==> config.mk <==
export PLATFORM = ihp-sg13g2
export DESIGN_NAME = vga_fb_arbiter
export DESIGN_NICKNAME = d
export VERILOG_FILES = /design/src/rtl/vga_fb_pkg.sv /design/src/rtl/vga_fb_tag_pipe.sv /design/src/rtl/vga_fb_arbiter.sv
export SDC_FILE = /design/constraint.sdc
export NUM_CORES = 1
export LEC_CHECK = 0
export BUFFER_PORTS_ARGS = -buffer_cell sg13g2_buf_1
export CORE_MARGIN = 20
export CORE_UTILIZATION = 40
export CTS_CLUSTER_SIZE = 4
export DETAILED_ROUTE_END_ITERATION = 8
export PLACE_DENSITY = 0.68
export RECOVER_POWER = 50
export SYNTH_ARGS = -nofsm -noshare
export SYNTH_HDL_FRONTEND = slang
export SYNTH_SLANG_ARGS = --single-unit
==> constraint.sdc <==
create_clock -name clk -period 1.5 [get_ports clk]
set_input_delay 0.3 -clock clk [delete_from_list [all_inputs] [get_ports clk]]
set_output_delay 0.3 -clock clk [all_outputs]
set_load 0.02 [all_outputs]
==> src/rtl/vga_fb_pkg.sv <==
// Shared definitions for the framebuffer arbiter and the colour pipeline.
//   - Framebuffer geometry and bus widths.
//   - Owner tag attached to every framebuffer access.
//   - RGB332 field positions and extraction helpers.
package vga_fb_pkg;

  localparam int ADDR_W   = 19;
  localparam int DATA_W   = 8;
  localparam int FB_DEPTH = 640 * 480;

  // Who is waiting for the data of an access issued to the RAM.
  // CPU writes and empty slots both carry TAG_NONE.
  typedef enum logic [1:0] {
    TAG_NONE   = 2'd0,
    TAG_VGA    = 2'd1,
    TAG_CPU_RD = 2'd2
  } owner_tag_t;

  // RGB332 layout: RRR GGG BB
  localparam int RGB_R_MSB = 7;
  localparam int RGB_R_LSB = 5;
  localparam int RGB_G_MSB = 4;
  localparam int RGB_G_LSB = 2;
  localparam int RGB_B_MSB = 1;
  localparam int RGB_B_LSB = 0;

  function automatic logic [2:0] rgb332_red(input logic [DATA_W-1:0] pix);
    return pix[RGB_R_MSB:RGB_R_LSB];
  endfunction

  function automatic logic [2:0] rgb332_green(input logic [DATA_W-1:0] pix);
    return pix[RGB_G_MSB:RGB_G_LSB];
  endfunction

  function automatic logic [1:0] rgb332_blue(input logic [DATA_W-1:0] pix);
    return pix[RGB_B_MSB:RGB_B_LSB];
  endfunction

endpackage

==> src/rtl/vga_fb_tag_pipe.sv <==
// Two-stage owner-tag / range-error shift register.
// Stage 1 lines up with the RAM issue cycle, stage 2 with the RAM read data.
// Ports:
//   clk, rst_n   clock and asynchronous active-low reset
//   tag_in       owner of the access granted this cycle
//   err_in       access granted this cycle was out of range
//   err_issue    range error, issue stage
//   tag_ret      owner, return stage
//   err_ret      range error, return stage
module vga_fb_tag_pipe
  import vga_fb_pkg::*;
(
  input  logic       clk,
  input  logic       rst_n,
  input  owner_tag_t tag_in,
  input  logic       err_in,
  output logic       err_issue,
  output owner_tag_t tag_ret,
  output logic       err_ret
);

  owner_tag_t tag_issue;

  // Reset empties both slots so nothing in flight can produce an rvalid.
  always_ff @(posedge clk or negedge rst_n) begin
    if (!rst_n) begin
      tag_issue <= TAG_NONE;
      err_issue <= 1'b0;
      tag_ret   <= TAG_NONE;
      err_ret   <= 1'b0;
    end else begin
      tag_issue <= tag_in;
      err_issue <= err_in;
      tag_ret   <= tag_issue;
      err_ret   <= err_issue;
    end
  end

endmodule

==> src/rtl/vga_fb_arbiter.sv <==
// Shares one single-port framebuffer RAM between the VGA pixel fetch and the
// CPU load/store bus. VGA has absolute priority; both paths see a fixed
// two-cycle read latency and back-to-back accesses pipeline at one per cycle.
// Ports:
//   clk, rst_n                    clock, asynchronous active-low reset
//   pix_req, pix_addr             VGA fetch request (single-cycle pulse)
//   pix_rvalid, pix_rdata         VGA read return
//   cpu_valid, cpu_ready          CPU request handshake
//   cpu_we, cpu_addr, cpu_wdata   CPU request payload
//   cpu_rvalid, cpu_rdata         CPU read return
//   cpu_err                       pulse when an out-of-range CPU access is accepted
//   mem_en, mem_we, mem_addr,
//   mem_wdata, mem_rdata          framebuffer RAM port (read data one cycle after mem_en)
//   stall_cnt, stall_clr          saturating CPU stall counter and its synchronous clear
module vga_fb_arbiter
  import vga_fb_pkg::*;
#(
  parameter int ADDR_W   = vga_fb_pkg::ADDR_W,
  parameter int FB_DEPTH = vga_fb_pkg::FB_DEPTH,
  parameter int DATA_W   = vga_fb_pkg::DATA_W,
  parameter int STALL_W  = 16
) (
  input  logic               clk,
  input  logic               rst_n,
  input  logic               pix_req,
  input  logic [ADDR_W-1:0]  pix_addr,
  output logic               pix_rvalid,
  output logic [DATA_W-1:0]  pix_rdata,
  input  logic               cpu_valid,
  output logic               cpu_ready,
  input  logic               cpu_we,
  input  logic [ADDR_W-1:0]  cpu_addr,
  input  logic [DATA_W-1:0]  cpu_wdata,
  output logic               cpu_rvalid,
  output logic [DATA_W-1:0]  cpu_rdata,
  output logic               cpu_err,
  output logic               mem_en,
  output logic               mem_we,
  output logic [ADDR_W-1:0]  mem_addr,
  output logic [DATA_W-1:0]  mem_wdata,
  input  logic [DATA_W-1:0]  mem_rdata,
  output logic [STALL_W-1:0] stall_cnt,
  input  logic               stall_clr
);

  localparam logic [ADDR_W-1:0] FB_LIMIT = ADDR_W'(FB_DEPTH);

  logic              cpu_oor;
  logic              issue_en;
  logic              issue_we;
  logic [ADDR_W-1:0] issue_addr;
  logic [DATA_W-1:0] issue_wdata;
  owner_tag_t        issue_tag;
  logic              issue_err;

  owner_tag_t        ret_tag;
  logic              ret_err;
  logic [DATA_W-1:0] pix_rdata_q;
  logic [DATA_W-1:0] cpu_rdata_q;

  // Arbitration: VGA always wins. An out-of-range CPU access is still
  // accepted so the bus never hangs, but it never reaches the RAM; the VGA
  // address is trusted and never range-checked.
  always_comb begin
    cpu_ready   = cpu_valid & ~pix_req;
    cpu_oor     = (cpu_addr >= FB_LIMIT);
    issue_en    = 1'b0;
    issue_we    = 1'b0;
    issue_addr  = '0;
    issue_wdata = '0;
    issue_tag   = TAG_NONE;
    issue_err   = 1'b0;
    if (pix_req) begin
      issue_en   = 1'b1;
      issue_addr = pix_addr;
      issue_tag  = TAG_VGA;
    end else if (cpu_valid) begin
      issue_err = cpu_oor;
      issue_tag = cpu_we ? TAG_NONE : TAG_CPU_RD;
      if (!cpu_oor) begin
        issue_en    = 1'b1;
        issue_we    = cpu_we;
        issue_addr  = cpu_addr;
        issue_wdata = cpu_we ? cpu_wdata : '0;
      end
    end
  end

  // Issue stage: the RAM port is registered from the winner.
  always_ff @(posedge clk or negedge rst_n) begin
    if (!rst_n) begin
      mem_en    <= 1'b0;
      mem_we    <= 1'b0;
      mem_addr  <= '0;
      mem_wdata <= '0;
    end else begin
      mem_en    <= issue_en;
      mem_we    <= issue_we;
      mem_addr  <= issue_addr;
      mem_wdata <= issue_wdata;
    end
  end

  vga_fb_tag_pipe u_tag_pipe (
    .clk       (clk),
    .rst_n     (rst_n),
    .tag_in    (issue_tag),
    .err_in    (issue_err),
    .err_issue (cpu_err),
    .tag_ret   (ret_tag),
    .err_ret   (ret_err)
  );

  // Return stage: RAM data goes straight through to its owner in the cycle
  // it arrives; otherwise each rdata output replays its last returned value.
  // An out-of-range read never touched the RAM, so it returns zero.
  always_comb begin
    pix_rvalid = (ret_tag == TAG_VGA);
    cpu_rvalid = (ret_tag == TAG_CPU_RD);
    pix_rdata  = pix_rvalid ? mem_rdata : pix_rdata_q;
    cpu_rdata  = cpu_rdata_q;
    if (cpu_rvalid) begin
      cpu_rdata = ret_err ? '0 : mem_rdata;
    end
  end

  always_ff @(posedge clk or negedge rst_n) begin
    if (!rst_n) begin
      pix_rdata_q <= '0;
      cpu_rdata_q <= '0;
    end else begin
      if (pix_rvalid) begin
        pix_rdata_q <= pix_rdata;
      end
      if (cpu_rvalid) begin
        cpu_rdata_q <= cpu_rdata;
      end
    end
  end

  // Stall counter: clear beats increment, and it sticks at all-ones.
  always_ff @(posedge clk or negedge rst_n) begin
    if (!rst_n) begin
      stall_cnt <= '0;
    end else if (stall_clr) begin
      stall_cnt <= '0;
    end else if (cpu_valid && !cpu_ready && (stall_cnt != '1)) begin
      stall_cnt <= stall_cnt + 1'b1;
    end
  end

endmodule
==> flow_summary.yaml <==
status:
  status: "finished with violations"
  violations: "max-fanout violations"
synthesis:
  synth_area_per_cell_um2: 20.01
  synth.distinct_cells: 24
  postSynthCellCount: 270
  syn_nets: 330
  yosys_warnings: 1
  ys_seq_area_share_pct: 60.77
  ys_seq_elements: 67
  synth_area_um2: 5401
cts:
  cts_hold_buf: 0
  cts_buffers: 17
  clockBufferDepth: 2
  cts_root_buf: "buf_4"
  clk_pin_slew_ns: 0.03
  htree_levels: 4
  cts_post_setup_buffers_inserted: 0
  cts_tree: "done"
  cts_sinks: 67
  clk_latency_ns: 0.33
  post_cts_resized: 0
worst_setup_path:
  cp_max_fo: 8
  criticalPathCategory: "flop to primary output"
  r2r_cells: 4
  crit_required_ns: 1.20
  crit_arrival_ns: 1.09
  crit_path_start_kind: "flop"
  crit_path_end_kind: "primary output"
detailed_routing:
  drt_pass1_iterations: 4
  wire_per_inst_um: 26.57
  vias: 2453
  route.detailed.drc: 0
  detail-route-antenna-nets: 0
  wl_mm: 11.85
  drt_iter0_markers: 134
  avgViaCountPerCell: 5.500
cells_and_area:
  final_common_cell: "buf_1"
  fillers: 765
  area_growth_syn_to_layout_pct: 27.98
  final_cell_mix: "buf_1 (157), dfrbpq_1 (67), o21ai_1 (26)"
  finalNetCount: 495
  drive_gt1_share_pct: 5.381
  num_antenna_cells: 0
power_and_ir_drop:
  p_comb_share_pct: 8.7
  total_power_w: 0.004282
  p_int_w: 0.003519
  p_switching_w: 0.0007624
  p_leak_nw: 419.5
  p_seq_share_pct: 60.0
  power_density_nw_per_um2: 619.5
  clkPwrFrac_pct: 31.3
  peakVddDrop_uv: 10820
  p_sw_share_pct: 17.80
die:
  die_x_um: 156.2
  core_region_area_um2: 13120
  tap_cells: 0
  dieHeight_um: 156.2
  io_pins: 125
  die_area_um2: 24400
  rows: 30
  start_util_pct: 41.18
hold_path:
  hold_depth: 3
  min-delay-path-class: "input pin to flop"
job:
  maxCapViolations: 0
timing:
  tightestPinTransition_ns: 0.3809
  skew_ns: 0.007530
  drv_slew: 0
  period_needed_ns: 1.394
  fin_hold_ws_ns: 0.1236
  slew_headroom_pct: 84.81
  drv_fanout: 1
  timing.fmax_mhz: 717.3
  setup_viol: 0
  hold_viol_final: 0
  finalCritPeriodShare_pct: 92.94
placement:
  place_hpwl_mm: 9.657
  gp_congestion: 0.5646
  port_buffers: 124
global_route:
  grt_pass1_vias: 2591
  grt_max_degree: 17
  overflow: 0
  grt_pass1_wl_mm: 17.74
  grtUsageTotal_pct: 6.734
  antenna_found_initial: 0
-- layer usage --
layer | vias up | global-route usage, % | wire length (um)
Metal5 | - | 0 | 0
Metal4 | 0 | 0 | 226
Metal3 | 38 | 10.66 | 5285
Metal2 | 1083 | 17.03 | 6337
Metal1 | 1332 | - | -
-- cells in the mapped netlist --
cell type / instances / share of area (%)
dfrbpq_1: 67 / 61
o21ai_1: 26 / 4.4
mux2_1: 22 / 7.4
and2_1: 20 / 3.4
a21o_1: 18 / 4.2
nand2_1: 15 / 2.0
buf_1: 13 / 1.7
and3_1: 12 / 2.8
nand2b_1: 12 / 2.0
nor2_1: 12 / 1.6
a21oi_1: 10 / 1.7
nand3_1: 9 / 1.5
inv_1: 8 / 0.81
nor2b_1: 6 / 1.0
nor3_1: 5 / 0.84
nand4_1: 3 / 0.60
nor4_1: 3 / 0.60
nor4_2: 2 / 0.81
or3_1: 2 / 0.47
a21oi_2: 1 / 0.27
and4_1: 1 / 0.27
buf_8: 1 / 0.44
nand2_2: 1 / 0.20
or2_1: 1 / 0.17
-- final timing paths --
path                                                   startpoint                               to  slack [ns]
worst min-delay path                                 pix_addr[16]           mem_addr[16]$_DFF_PN0_        0.12
worst max register to register           stall_cnt[5]$_DFFE_PN0P_         stall_cnt[6]$_DFFE_PN0P_        0.22
min in group asynchronous                                   rst_n            mem_addr[3]$_DFF_PN0_        0.37
worst max-delay path              u_tag_pipe.tag_ret[1]$_DFF_PN0_                     pix_rdata[3]        0.11
max in group asynchronous                                   rst_n           mem_addr[13]$_DFF_PN0_        0.85
worst min register to register  u_tag_pipe.tag_issue[0]$_DFF_PN0_  u_tag_pipe.tag_ret[0]$_DFF_PN0_        0.20
-- worst max-delay path: stages, from the launching register on --
cell	delay [ns]
dfrbpq_1	0.18
nand2b_1	0.08
buf_1	0.19
mux2_1	0.21
buf_1	0.12
-- logic make-up after synthesis --
group                  count (synthesis)  synth area share, %
AOI/OAI and AO/OA                     55                10.55
buffers and inverters                 22                2.990
DFF                                   67                60.77
muxes                                 22                7.390
and+or+nand+nor                      104                18.31
-- power groups by stage --
stage | Clock, W | Sequential [W] | Combinational, W
after floorplan | 0 | 0.00261 | 0.000182
after global placement | 0 | 0.00259 | 0.000371
after detailed placement | 0 | 0.00259 | 0.000378
after CTS | 0.00138 | 0.00257 | 0.000380
after global routing | 0.00146 | 0.00257 | 0.000412
final | 0.00134 | 0.00257 | 0.000373
-- layout make-up --
cell class	count	area, um2	area share [%]
Multi-Input combinational cell	181	1958	28.32
Clock inverter	13	70.76	1.024
Timing Repair Buffer	160	1167	16.88
Inverter	8	43.55	0.6299
Sequential cell	67	3282	47.48
Clock buffer	17	391.9	5.669
-- through the flow --
stage          utilization [%]  cell area (um2)  worst slack [ns]  std cells  setup TNS, ns
6_report                 52.70             6913            0.1059        446              0
5_1_grt                  52.70             6913        -0.0005862        446     -0.0005862
4_1_cts                  52.67             6909           0.04015        446              0
3_5_place_dp             49.14             6447            0.1470        416              0
3_3_place_gp             49.14             6447            0.2175        416              0
2_1_floorplan                -             5401            0.3090        270              0
-- flip-flops by register name (all words and copies together), names as in the netlist --
signal,count
mem_we,1
mem_wdata,8
u_tag_pipe.err_ret,1
cpu_rdata_q,8
pix_rdata_q,8
mem_addr,19
stall_cnt,16
u_tag_pipe.err_issue,1
u_tag_pipe.tag_ret,2
u_tag_pipe.tag_issue,2
mem_en,1
Power figures use the tool's default switching activity.
